==> config.mk <==
export PLATFORM = asap7
export DESIGN_NAME = vga_noise_mixer
export DESIGN_NICKNAME = d
export VERILOG_FILES = /design/src/rtl/vga_noise_mixer.sv
export SDC_FILE = /design/constraint.sdc
export NUM_CORES = 1
export LEC_CHECK = 0
export ABC_AREA = 1
export BUFFER_PORTS_ARGS = -buffer_cell BUFx4_ASAP7_75t_R
export CAP_MARGIN = 20
export CORE_MARGIN = 0.75
export CORE_UTILIZATION = 55
export CORNER = BC
export CTS_BUF_LIST = BUFx8_ASAP7_75t_R
export CTS_CLUSTER_DIAMETER = 10
export DETAILED_ROUTE_END_ITERATION = 10
export GPL_ROUTABILITY_DRIVEN = 0
export HOLD_SLACK_MARGIN = 10.0
export PLACE_DENSITY_LB_ADDON = 0.1
export SYNTH_ARGS = -nofsm -noshare
export SYNTH_HDL_FRONTEND = slang
export SYNTH_SLANG_ARGS = --single-unit
==> constraint.sdc <==
# times in ps, capacitances in fF
create_clock -name clk -period 253 [get_ports clk]
set_input_delay 50.6 -clock clk [delete_from_list [all_inputs] [get_ports clk]]
set_output_delay 50.6 -clock clk [all_outputs]
set_load 3 [all_outputs]
==> src/rtl/vga_noise_mixer.sv <==
`default_nettype none
// ============================================================================
//  Module   : vga_noise_mixer
//  Purpose  : Output stage in front of the TinyVGA PMOD. Registers the syncs,
//             blanking and 2-bit RGB in two pipeline stages. Adds a masked,
//             frame-faded noise value to each colour channel, saturating at 3.
//             A frame-driven FSM ramps the noise level 0..4 up, holds it at
//             full level, then ramps it back down.
//  Ports    : clk, reset                 - pixel clock, sync active-high reset
//             hsync_in, vsync_in         - syncs from the timing generator
//             display_on                 - visible-area flag
//             r_in, g_in, b_in           - 2-bit colour channels
//             noise, noise_mask          - PRNG byte and per-bit enable
//             fade_en                    - request the fade sequence
//             pmod_out                   - {hs, B0, G0, R0, vs, B1, G1, R1}
//             fade_level, fade_busy      - current level, FSM not idle
//  Revision : 1.0 - initial release
// ============================================================================
module vga_noise_mixer #(
    parameter int VSYNC_ACTIVE_LOW = 1,
    parameter int STEP_FRAMES      = 4,
    parameter int HOLD_FRAMES      = 60
) (
    input  logic       clk,
    input  logic       reset,
    input  logic       hsync_in,
    input  logic       vsync_in,
    input  logic       display_on,
    input  logic [1:0] r_in,
    input  logic [1:0] g_in,
    input  logic [1:0] b_in,
    input  logic [7:0] noise,
    input  logic [7:0] noise_mask,
    input  logic       fade_en,
    output logic [7:0] pmod_out,
    output logic [2:0] fade_level,
    output logic       fade_busy
);

    localparam logic       c_SYNC_IDLE = (VSYNC_ACTIVE_LOW != 0) ? 1'b1 : 1'b0;
    localparam logic [7:0] c_PMOD_RST  = {c_SYNC_IDLE, 3'b000, c_SYNC_IDLE, 3'b000};
    localparam logic [7:0] c_STEP      = 8'(STEP_FRAMES);
    localparam logic [7:0] c_HOLD      = 8'(HOLD_FRAMES);

    typedef enum logic [1:0] {
        S_OFF       = 2'd0,
        S_RAMP_UP   = 2'd1,
        S_HOLD      = 2'd2,
        S_RAMP_DOWN = 2'd3
    } state_t;

    // (n * level) >> 2 : level 0..4 scales a 0..3 noise value to 0..3
    function automatic logic [1:0] f_eff(input logic [1:0] n, input logic [2:0] lvl);
        logic [4:0] prod;
        prod = {3'b000, n} * {2'b00, lvl};
        return 2'(prod >> 2);
    endfunction

    function automatic logic [1:0] f_sat(input logic [1:0] c, input logic [1:0] e);
        logic [2:0] sum;
        sum = {1'b0, c} + {1'b0, e};
        return sum[2] ? 2'b11 : sum[1:0];
    endfunction

    state_t     r_state, w_state_nxt;
    logic [2:0] r_level, w_level_nxt;
    logic [7:0] r_count, w_count_nxt;
    logic [7:0] w_count_inc;

    logic       r_hs1, r_vs1, r_de1, r_vs1_d;
    logic [1:0] r_r1, r_g1, r_b1;
    logic [1:0] r_er1, r_eg1, r_eb1;
    logic [7:0] r_pmod;

    logic [1:0] w_nr, w_ng, w_nb;
    logic [1:0] w_r2, w_g2, w_b2;
    logic       w_vs_act, w_vs_act_d, w_tick;
    logic       w_unused;

    // Each channel takes two masked noise bits; bits 4 and 0 carry no colour.
    assign w_nr     = {noise[7] & noise_mask[7], noise[3] & noise_mask[3]};
    assign w_ng     = {noise[6] & noise_mask[6], noise[2] & noise_mask[2]};
    assign w_nb     = {noise[5] & noise_mask[5], noise[1] & noise_mask[1]};
    assign w_unused = ^{noise[4], noise[0], noise_mask[4], noise_mask[0]};

    // Stage 1: register inputs and the noise already scaled by the level in force now
    always_ff @(posedge clk) begin
        if (reset) begin
            r_hs1 <= c_SYNC_IDLE;
            r_vs1 <= c_SYNC_IDLE;
            r_de1 <= 1'b0;
            r_r1  <= 2'b00;
            r_g1  <= 2'b00;
            r_b1  <= 2'b00;
            r_er1 <= 2'b00;
            r_eg1 <= 2'b00;
            r_eb1 <= 2'b00;
        end else begin
            r_hs1 <= hsync_in;
            r_vs1 <= vsync_in;
            r_de1 <= display_on;
            r_r1  <= r_in;
            r_g1  <= g_in;
            r_b1  <= b_in;
            r_er1 <= f_eff(w_nr, r_level);
            r_eg1 <= f_eff(w_ng, r_level);
            r_eb1 <= f_eff(w_nb, r_level);
        end
    end

    // Stage 2: saturating add, blanking, pin packing
    assign w_r2 = r_de1 ? f_sat(r_r1, r_er1) : 2'b00;
    assign w_g2 = r_de1 ? f_sat(r_g1, r_eg1) : 2'b00;
    assign w_b2 = r_de1 ? f_sat(r_b1, r_eb1) : 2'b00;

    always_ff @(posedge clk) begin
        if (reset) begin
            r_pmod  <= c_PMOD_RST;
            r_vs1_d <= c_SYNC_IDLE;
        end else begin
            r_pmod  <= {r_hs1, w_b2[0], w_g2[0], w_r2[0],
                        r_vs1, w_b2[1], w_g2[1], w_r2[1]};
            r_vs1_d <= r_vs1;
        end
    end

    // Frame tick on the asserting edge of the stage-1 vsync
    assign w_vs_act   = (VSYNC_ACTIVE_LOW != 0) ? ~r_vs1   : r_vs1;
    assign w_vs_act_d = (VSYNC_ACTIVE_LOW != 0) ? ~r_vs1_d : r_vs1_d;
    assign w_tick     = w_vs_act & ~w_vs_act_d;

    assign w_count_inc = r_count + 8'd1;

    always_ff @(posedge clk) begin
        if (reset) begin
            r_state <= S_OFF;
            r_level <= 3'd0;
            r_count <= 8'd0;
        end else begin
            r_state <= w_state_nxt;
            r_level <= w_level_nxt;
            r_count <= w_count_nxt;
        end
    end

    always_comb begin
        w_state_nxt = r_state;
        w_level_nxt = r_level;
        w_count_nxt = r_count;
        if (w_tick) begin
            case (r_state)
                S_OFF: begin
                    if (fade_en) begin
                        w_state_nxt = S_RAMP_UP;
                        w_level_nxt = 3'd1;
                        w_count_nxt = 8'd0;
                    end
                end
                S_RAMP_UP: begin
                    if (!fade_en) begin
                        w_level_nxt = r_level - 3'd1;
                        w_count_nxt = 8'd0;
                        w_state_nxt = (r_level == 3'd1) ? S_OFF : S_RAMP_DOWN;
                    end else if (w_count_inc == c_STEP) begin
                        w_level_nxt = r_level + 3'd1;
                        w_count_nxt = 8'd0;
                        w_state_nxt = (r_level == 3'd3) ? S_HOLD : S_RAMP_UP;
                    end else begin
                        w_count_nxt = w_count_inc;
                    end
                end
                S_HOLD: begin
                    if (!fade_en || (w_count_inc == c_HOLD)) begin
                        w_state_nxt = S_RAMP_DOWN;
                        w_level_nxt = 3'd3;
                        w_count_nxt = 8'd0;
                    end else begin
                        w_count_nxt = w_count_inc;
                    end
                end
                S_RAMP_DOWN: begin
                    if (w_count_inc == c_STEP) begin
                        w_level_nxt = r_level - 3'd1;
                        w_count_nxt = 8'd0;
                        w_state_nxt = (r_level == 3'd1) ? S_OFF : S_RAMP_DOWN;
                    end else begin
                        w_count_nxt = w_count_inc;
                    end
                end
                default: begin
                    w_state_nxt = S_OFF;
                    w_level_nxt = 3'd0;
                    w_count_nxt = 8'd0;
                end
            endcase
        end
    end

    assign pmod_out   = r_pmod;
    assign fade_level = r_level;
    assign fade_busy  = (r_state != S_OFF);

endmodule
`default_nettype wire

Yosys cells after proc, flatten, opt, wreduce, memory -nomap -nowiden
Cells that the tools add are included.
- flip-flop bits (word level): 37
- bits of input ports: 28
- output and inout port bits: 12
- logic and storage cells: 73
- add/subtract/negate cells: 6
- $mul: 3
- equal/unequal tests: 11
- muxes and demuxes: 22
- bitwise gates (word level): 9
- reductions and logical operators: 7
- operators by type and width (cell ; number):
    $mux 8 ; 4
    $pmux 8 s4 ; 1
    $mux 2 ; 10
    $mux 3 ; 5
    $mul 2x3->4 ; 3
    $pmux 3 s4 ; 1
    $add 2x2->3 ; 3
    $add 8x1->8 const B ; 1
    $eq 8x3->1 const B ; 1
    $eq 8x6->1 const B ; 1
    $pmux 2 s4 ; 1
    $and 1x1->1 ; 7
    $ne 2x2->1 const B ; 3
    $reduce_and 5->1 ; 1
    $eq 2x2->1 const B ; 2
    $add 3x1->3 const B ; 1
    $eq 3x1->1 const B ; 1
    $eq 3x2->1 const B ; 1
    $ne 3x3->1 const B ; 1
    $sub 3x1->3 const B ; 1
    $eq 2x1->1 const B ; 1
    $logic_not 2->1 ; 1
    $not 1->1 ; 2
    $reduce_and 2->1 ; 1
    other kinds (4) ; 4

Longest topological paths before layout
Gate-level depths: netlist of the first run.
- depth in word-level cells: 5
- mapped depth: 9
- depth with buffers taken out: 9

Least setup slack after synthesis of the first run
No wires, ideal clock.
- path kind: reg-to-reg
- start: register r_count[0]
- end: register r_state[0]
- setup time: 15.2 ps
- arrival: 183.8 ps
- required time: 237.8 ps
- path slack: 54.0 ps
- cell stages (with the launch flop): 10
- path buffers: 0
- clock period less this slack: 199.0 ps
- cell sequence: DFFHQNx1 NOR2x2 NAND2x1 NOR3x1 NOR2x1 NOR2x1 AOI21x1 NOR2x2 AND3x1 NOR2x1
- word-level cells in the longest chain between the ends: 5
- elaborated cells between the ends (all ways): 8
- those cells by class: 1 x add/sub; 5 x eq/ne; 2 x reduce/logical
- RTL lines (what ; line ; RTL):
    from (decl) ; 67 ; logic [7:0] r_count, w_count_nxt;
    from (signal assigned) ; 142 ; r_count <= w_count_nxt;
    $add 8x1->8 * ; 132 ; assign w_count_inc = r_count + 8'd1;
    $eq 8x6->1 ; 173 ; if (!fade_en || (w_count_inc == c_HOLD)) begin
    $logic_or 1x1->1 ; 173 ;
    $ne 2x2->1 (no source line) ; -- ;
    $reduce_and 5->1 (no source line) * ; -- ;
    to (signal assigned) ; 140 ; r_state <= w_state_nxt;
    to (decl) ; 65 ; state_t r_state, w_state_nxt;
Every way passes the cells marked *; elsewhere a longest branch is shown, timed or not.
A chain may end at the register's enable or synchronous reset.

Worst setup path in the final report of the first run
- start: register r_level[2] (netlist: fade_level[2])
- end: output port fade_level[2]
- RTL lines (what ; line ; RTL):
    from (decl) ; 66 ; logic [2:0] r_level, w_level_nxt;
    from (signal assigned) ; 141 ; r_level <= w_level_nxt;
    to (decl) ; 36 ; output logic [2:0] fade_level,
No word-level cell between the ends.

==> out/qor.yml, run 1 <==
status:
  outcome: "complete, no violations"
finish:
  multi_input_area_sq_um: 16.9
  fin_nets: 305
  final_area_sq_um: 35.3
  drive_gt1_share_pct: 33.8
  area_delta_synth_final_pct: 19.5
  final_util_pct: 68.9
  antenna_cells: 0
  fillCellCount: 277
  regArea_sq_um: 10.5
  final_cell_mix: "36 x INVx1, 36 x DFFHQNx1, 35 x BUFx4"
timing:
  layout_min_cycle_time_ps: 213
  fmax_mhz: 4690
  tns_ps: 0
  fin_crit_sh_pct: 84.2
  finalSetupViolations: 0
  hold_viol: 0
  slew_headroom_pct: 72.6
  layout_setup_ws_ps: 39.9
  tightest_slew_ps: 87.7
  fin_worst_skew_ps: 2.20
  drv_slew: 0
  rsz0062_at_grt: "no"
power:
  ir_drop_mv: 3.22
  clkPwrFrac_pct: 38.8
  cellPowerDensity_mw_per_mm2: 12800
  p_int_w: 0.000342
  p_sw_w: 0.000110
  leakage_nw: 22.6
  seq_power_share_pct: 49.6
  power_frac_comb_pct: 11.7
  sw_frac_of_total_pct: 24.4
grt:
  grt_use_total_pct: 7.84
  grt_pass1_wl_um: 769
  grt_pass1_vias: 1899
  gr-total-overflow: 0
  grt_max_degree: 17
die:
  die_area_sq_um: 77.9
  initial_core_util_pct: 57.7
  io_pins: 40
  die_x_um: 8.83
  design.core.area_sq_um: 51.2
  num_rows: 26
  die_y_um: 8.83
worst_setup_path:
  reg2regPathDepth: 9
  path_class: "flop to output port"
  cp_max_fo: 13
  r2r_slack_ps: 43
  r2r_end: "r_state[0]"
  crit_path_end_kind: "output port"
  r2r_start: "r_count[0]"
  critPathLaunchType: "flop"
  required_ps: 202
  arrival_ps: 163
clocking:
  root_buffer: "BUFx8"
  tritoncts: "built"
  ctsResizeCount: 0
  cts_setup_buffers: 0
  cts_hold_buf: 0
  cts.sinks: 36
  clock_latency_ps: 36
  numCtsBuffers: 5
  htreeDepth: 2
  cts_buffer_depth: 2
  cts.clk_slew.worst_paths_ps: 13
drt:
  wl_per_cell_um: 1.38
  first_pass_iters: 2
  routed_via_density: 5.88
  drc: 0
  ant_nets: 0
  wl_um: 456
  vias: 1940
  drtIter0Drc: 21
synth:
  syn_nets: 268
  ys_types: 28
  synth-seq-cells: 36
  synthFlopType: "DFFHQNx1"
  ys_seq_area_share_pct: 35.6
  syn_area_per_cell_sq_um: 0.123
  synth-warning-count: 1
  async_reset_ff_share_pct: 0
  netlist_area_sq_um: 29.5
  synthCells: 240
worst_hold_path:
  hold_end: "r_g1[1]"
  min_path_cells: 2
  hold_class: "input pin to flop"
  worstHoldStart: "g_in[1]"
placement:
  place_area_sq_um: 34.2
  port-buffer-count: 35
  pre_cts_slack_ps: 38.9
  dpl.hpwl_um: 355
job:
  maxCapViolations: 0
[power by group through the flow]
stage               Clock [W]  Sequential (W)  Combinational [W]
finish               0.000175        0.000224          0.0000527
CTS                  0.000178        0.000224          0.0000529
detailed placement          0        0.000230          0.0000528
global placement            0        0.000230          0.0000526
floorplan                   0        0.000229          0.0000349
global route         0.000184        0.000224          0.0000552
[flip-flops by register name, summed over array words and instances, names as in the netlist]
register / flops
pmod_out: 8
r_count: 8
fade_level: 3
r_b1: 2
r_eb1: 2
r_eg1: 2
r_er1: 2
r_g1: 2
r_r1: 2
r_state: 2
r_de1: 1
r_hs1: 1
r_vs1: 1
[cell families after synthesis]
logic type	synth area share [%]
flip-flops	35.6
AO/OA/AOI/OAI	21.3
AND/OR/NAND/NOR	32.0
XOR/XNOR	3.80
buffers and inverters	7.26
[metrics by stage]
step	hold WS [ps]	total power, W	std cells
after floorplan	30.4	0.000264	240
after global placement	30.7	0.000283	322
after detailed placement	31.4	0.000283	322
after CTS	31.3	0.000455	330
after global routing	30.5	0.000464	330
final	31.5	0.000452	330
[final cells by class]
class / instances / area share, %
Tap cell: 52 / 4.30
Inverter: 37 / 4.63
Multi-Input combinational cell: 161 / 47.9
Timing Repair Buffer: 36 / 10.4
Clock buffer: 5 / 2.48
Clock inverter: 3 / 0.620
Sequential cell: 36 / 29.8
[synth_stat cells (all sizes together) (6+ instances only)]
library cell,n,area share [%]
INV,37,5.5
OA21,16,5.5
NAND2,35,11
OAI21,9,3.6
BUF,6,1.7
AND2,10,3.2
DFFHQN,36,36
AO21,6,1.8
AND3,12,3.6
AOI21,18,7.1
NOR2,21,6.8
XOR2,7,3.8
[how the worst max path moves through the flow]
stage,from,end,slack [ps]
CTS,fade_level[2],fade_level[2],40
finish,fade_level[2],fade_level[2],40
floorplan,r_count[0],r_state[0],54
detailed placement,r_count[0],r_count[2],39
global placement,r_count[0],r_count[1],40
global route,fade_level[2],fade_level[2],35
[worst max-delay path, cell delays in order (launching register included)]
cell,delay (ps)
DFFHQNx1,48
INVx1,43
BUFx4,34
[metal layers]
| metal | routed length [um] | GRT usage, % |
|---|---|---|
| M7 | 0 | 0 |
| M6 | 0 | 0 |
| M5 | 15 | 2.96 |
| M4 | 19 | 2.18 |
| M2 | 195 | 17.3 |
| M3 | 224 | 15.5 |
No activity file was read; power rests on OpenSTA's default activity.
==> inputs of run 2 (changes only) <==
==> constraint.sdc (replaced) <==
# times in ps, capacitances in fF
create_clock -name clk -period 200 [get_ports clk]
set_input_delay 40 -clock clk [delete_from_list [all_inputs] [get_ports clk]]
set_output_delay 40 -clock clk [all_outputs]
set_load 3 [all_outputs]
==> run 2 against run 1 <==
- clock-buffer cell count is the same
- clock skew fell by 0.51 ps
- cell area up 6.1%
- wire length grew 5.3%
- first-iteration DRC count down 29%
- die area unchanged
- final cell count rose by 7.0%
- non-clock buffer count grew 23
- largest cell class unchanged
- highest routed layer unchanged
==> out/qor.yml, run 2 (synthesized netlist as in run 1, its figures left out) <==
grt:
  grt_pass1_vias: 2089
  grt_max_degree: 17
  grt_use_total_pct: 8.31
  grt_pass1_wl_um: 829
  grt.busiest_layer: "M2"
  use_m2_pct: 17.9
  grt_use_m3_pct: 17.2
  use_m4_pct: 1.97
  gr-total-overflow: 0
finish:
  final_cell_mix: "35 x BUFx4, 34 x INVx1, 33 x NAND2x1"
  drive_gt1_share_pct: 40.9
  final_common_cell: "BUFx4"
  antenna_cells: 0
  final_util_pct: 73.2
  fin_nets: 328
  area_delta_synth_final_pct: 26.8
  fillCellCount: 290
  final_cells: 353
die:
  design.core.area_sq_um: 51.2
  io_pins: 40
  num_rows: 26
  die_x_um: 8.83
  die_area_sq_um: 77.9
  die_y_um: 8.83
  initial_core_util_pct: 57.7
timing:
  tightest_slew_ps: 83.7
  layout_setup_ws_ps: 6.04
  hold_viol: 0
  slew_headroom_pct: 73.9
  fmax_mhz: 5160
  fin_crit_sh_pct: 97.0
  whs_ps: 20.5
  layout_min_cycle_time_ps: 194
  finalSetupViolations: 0
  tns_ps: 0
  rsz0062_at_grt: "yes"
  fin_worst_skew_ps: 1.69
  drv_slew: 0
power:
  seq_power_share_pct: 49.1
  p_sw_w: 0.000142
  power_frac_comb_pct: 12.1
  clkPwrFrac_pct: 38.7
  p_int_w: 0.000435
  sw_frac_of_total_pct: 24.7
  ir_drop_mv: 5.63
  leakage_nw: 25.8
  cellPowerDensity_mw_per_mm2: 15400
drt:
  ant_nets: 0
  drtIter0Drc: 15
  routed_via_density: 5.96
  drc: 0
  wl_per_cell_um: 1.36
  first_pass_iters: 2
  wl_um: 480
  vias: 2103
worst_setup_path:
  path_class: "flop to flop"
  crit_path_max_incr_delay_ps: 47
  path_cells: "NOR2x2, NAND2x1, NOR3x1, OAI21x1, OAI21x1, BUFx3, AOI21x1, NAND2x1, AOI21x1"
  crit_path_end_kind: "flop"
  crit_family: "simple AND/OR/NAND/NOR gates"
  crit_path_start: "r_count[1]"
  critPathLaunchType: "flop"
  critPathSlowestCell: "DFFHQNx1"
  r2r_start: "r_count[1]"
  path_buf_inv: 1
  cp_max_fo: 5
  r2r_slack_ps: 6
  arrival_ps: 221
  required_ps: 227
placement:
  port-buffer-count: 35
  dpl.hpwl_um: 384
  dp.cells: 344
  pre_cts_slack_ps: -0.171
clocking:
  clock_latency_ps: 36
  cts_buffer_depth: 2
  numCtsBuffers: 5
  cts_hold_buf: 0
  tritoncts: "built"
  root_buffer: "BUFx8"
  htreeDepth: 2
  cts.sinks: 36
  cts.clk_slew.worst_paths_ps: 12
worst_hold_path:
  hold_class: "input pin to flop"
  worstHoldStart: "g_in[0]"
job:
  maxCapViolations: 0
status:
  outcome: "complete, no violations"
[run 2: cell type report]
cell class | instances | area, sq um | share of cell area, %
Clock buffer | 5 | 0.875 | 2.34
Clock inverter | 3 | 0.219 | 0.584
Inverter | 37 | 1.66 | 4.44
Multi-Input combinational cell | 161 | 16.9 | 45.1
Sequential cell | 36 | 10.6 | 28.2
Tap cell | 52 | 1.52 | 4.05
Timing Repair Buffer | 59 | 5.73 | 15.3
[run 2: final timing paths]
check                end  depth (start not counted)
max           r_count[5]                          9
min              r_g1[0]                          2
max reg2reg   r_count[5]                          9
min reg2reg  pmod_out[7]                          1
[run 2: timing repair]
action                                  in CTS  in global routing
endpoints found under the setup margin       0                 10
setup buffers                                0                  1
gates resized for setup                      0                  6
[run 2: worst register-to-register path: cells and delay by family, from the launching register on]
kind	cells	stage delay, ps
AOI/OAI and AO/OA	4	58
and+or+nand+nor	4	61
DFF	1	47
buffers and inverters	1	19
[run 2: power by group through the flow]
stage          Clock, W  Sequential, W  Combinational (W)
2_1_floorplan         0       0.000290          0.0000441
3_3_place_gp          0       0.000291          0.0000689
3_5_place_dp          0       0.000292          0.0000693
4_1_cts        0.000226       0.000283          0.0000694
5_1_grt        0.000234       0.000284          0.0000729
6_report       0.000224       0.000283          0.0000700
[run 2: per-layer routing]
metal,vias up,wire length [um],part of all wire [%]
M7,-,0,0
M6,0,0,0
M5,0,16,3.3
M4,22,29,6.0
M3,88,244,51
M2,1097,189,39
M1,896,-,-
[run 2: stage by stage]
| stage | total power (W) | area (sq um) |
|---|---|---|
| global placement | 0.000360 | 36.1 |
| floorplan | 0.000334 | 29.5 |
| global route | 0.000591 | 37.4 |
| detailed placement | 0.000361 | 36.1 |
| finish | 0.000577 | 37.4 |
| CTS | 0.000579 | 37.2 |
==> inputs of run 3 (changes only) <==
==> constraint.sdc (replaced) <==
# times in ps, capacitances in fF
create_clock -name clk -period 200 [get_ports clk]
set_input_delay 20 -clock clk [delete_from_list [all_inputs] [get_ports clk]]
set_output_delay 20 -clock clk [all_outputs]
set_load 3 [all_outputs]
==> run 3 against run 2 <==
- core utilization rose by 0.14 points
- worst setup slack worse by 1.3 ps
- final cell count is 1.1% higher
- global-route usage hardly changed
- maximum frequency is 0.64% lower
- clock-buffer cell count unchanged
- worst hold slack worse by 7.6 ps
- non-clock buffer count up 4
- total power is 1.2% lower
- sequential power is essentially flat
- largest power group unchanged
==> out/qor.yml, run 3 (synthesized netlist as in run 1, its figures left out) <==
worst_setup_path:
  r2r_end: "r_count[4]"
  r2r_start: "r_count[0]"
  path_buf_inv: 1
  reg2regPathDepth: 9
  cp_max_fo: 6
  required_ps: 225
  crit_path_max_incr_delay_ps: 49
  path_class: "flop to flop"
  path_cells: "NOR2x2, NAND2x1, NOR3x1, OAI21x1, OAI21x1, BUFx3, AOI21x1, NAND2x1, AOI21x1"
  arrival_ps: 220
  cp.depth: 9
  crit_family: "simple AND/OR/NAND/NOR gates"
  crit_path_end_kind: "flop"
  critPathLaunchType: "flop"
  critPathSlowestCell: "DFFHQNx2"
  r2r_slack_ps: 5
die:
  num_rows: 26
  die_y_um: 8.83
  io_pins: 40
  die_area_sq_um: 77.9
  die_x_um: 8.83
  design.core.area_sq_um: 51.2
  initial_core_util_pct: 57.7
timing:
  drv_slew: 0
  fmax_mhz: 5120
  slew_headroom_pct: 74.1
  fin_worst_skew_ps: 1.49
  rsz0062_at_grt: "yes"
  fin_crit_sh_pct: 97.6
  whs_ps: 12.9
  layout_min_cycle_time_ps: 195
  hold_viol: 0
  finalSetupViolations: 0
  tightest_slew_ps: 82.8
finish:
  area_delta_synth_final_pct: 27.1
  final_area_sq_um: 37.5
  multi_input_area_sq_um: 16.9
  regArea_sq_um: 10.6
  final_common_cell: "INVx1"
  fin_nets: 332
  drive_gt1_share_pct: 41.0
  antenna_cells: 0
  final_cell_mix: "37 x INVx1, 35 x BUFx4, 33 x NAND2x1"
  final_cells: 357
  fillCellCount: 266
drt:
  ant_nets: 0
  routed_via_density: 5.79
  wl_per_cell_um: 1.34
  vias: 2068
  drtIter0Drc: 20
  first_pass_iters: 3
  wl_um: 479
  drc: 0
power:
  seq_power_share_pct: 49.7
  p_sw_w: 0.000136
  clkPwrFrac_pct: 37.7
  ir_drop_mv: 4.10
  p_total_w: 0.000570
  sw_frac_of_total_pct: 23.9
  cellPowerDensity_mw_per_mm2: 15200
  leakage_nw: 25.2
  p_int_w: 0.000434
  power_frac_comb_pct: 12.6
worst_hold_path:
  worstHoldStart: "b_in[0]"
  min_path_cells: 3
  hold_end: "r_b1[0]"
  hold_class: "input pin to flop"
clocking:
  clock_latency_ps: 36
  numCtsBuffers: 5
  root_buffer: "BUFx8"
  cts.clk_slew.worst_paths_ps: 12
  tritoncts: "built"
  cts.sinks: 36
  cts_buffer_depth: 2
  htreeDepth: 2
grt:
  grt_pass1_vias: 2095
  grt_max_degree: 17
  grt_pass1_wl_um: 831
  gr-total-overflow: 0
  grt_use_total_pct: 8.35
placement:
  dpl.hpwl_um: 373
  port-buffer-count: 35
  place_area_sq_um: 35.6
  dp.cells: 338
job:
  maxCapViolations: 0
status:
  outcome: "complete, no violations"
run 3: cell types whose count changed in the layout (fill, tap and decap cells not counted), sizes merged:
cell  change
BUF       +4
run 3: timing repair:
| action | in CTS | in global routing |
|---|---|---|
| pin swaps | 0 | 5 |
| setup buffers | 0 | 0 |
| hold endpoints to repair | 10 | 0 |
| hold buffers | 11 | 0 |
| resized for setup | 1 | 4 |
| gates cloned | 0 | 0 |
| setup endpoints to repair | 1 | 12 |
run 3: power groups by stage:
stage	combinational, W	clock [W]	sequential (W)
2_1_floorplan	0.0000441	0	0.000290
3_3_place_gp	0.0000673	0	0.000291
3_5_place_dp	0.0000679	0	0.000292
4_1_cts	0.0000723	0.000218	0.000284
5_1_grt	0.0000751	0.000225	0.000284
6_report	0.0000719	0.000215	0.000283
run 3: through the flow:
step                setup WS [ps]  utilization (%)  TNS [ps]
finish                       4.78             73.3         0
global placement            0.268             69.5         0
CTS                          2.23             73.2         0
floorplan                   0.952                -         0
global route                -2.63             73.3     -3.94
detailed placement          -1.65             69.5     -1.65
run 3: area by class of cell:
cell class                      count  share of cell area (%)
Sequential cell                    36                    28.2
Clock buffer                        5                    2.33
Inverter                           37                    4.35
Timing Repair Buffer               63                    15.6
Multi-Input combinational cell    161                    45.0
Tap cell                           52                    4.04
Clock inverter                      3                   0.466
run 3: worst max-delay path by stage:
stage	from	to	slack, ps
after floorplan	r_count[0]	r_state[0]	1
after global placement	r_count[3]	r_state[0]	0.3
after detailed placement	r_count[3]	r_state[0]	-2
after CTS	r_count[5]	r_count[4]	2
after global routing	r_count[1]	r_count[4]	-3
final	r_count[0]	r_count[4]	5
run 3: per-layer routing:
layer | wire (um) | vias to the layer above | GRT usage [%]
M7 | 0 | - | 0
M6 | 0 | 0 | 0
M5 | 17 | 0 | 3.41
M4 | 29 | 23 | 2.34
M3 | 232 | 81 | 16.7
M2 | 199 | 1060 | 18.1
M1 | - | 904 | -
run 3: worst reg2reg max path, stage delays in order (launching register included):
cell	delay, ps
DFFHQNx2	49
NOR2x2	19
NAND2x1	14
NOR3x1	16
OAI21x1	17
OAI21x1	18
BUFx3	19
AOI21x1	13
NAND2x1	10
AOI21x1	9
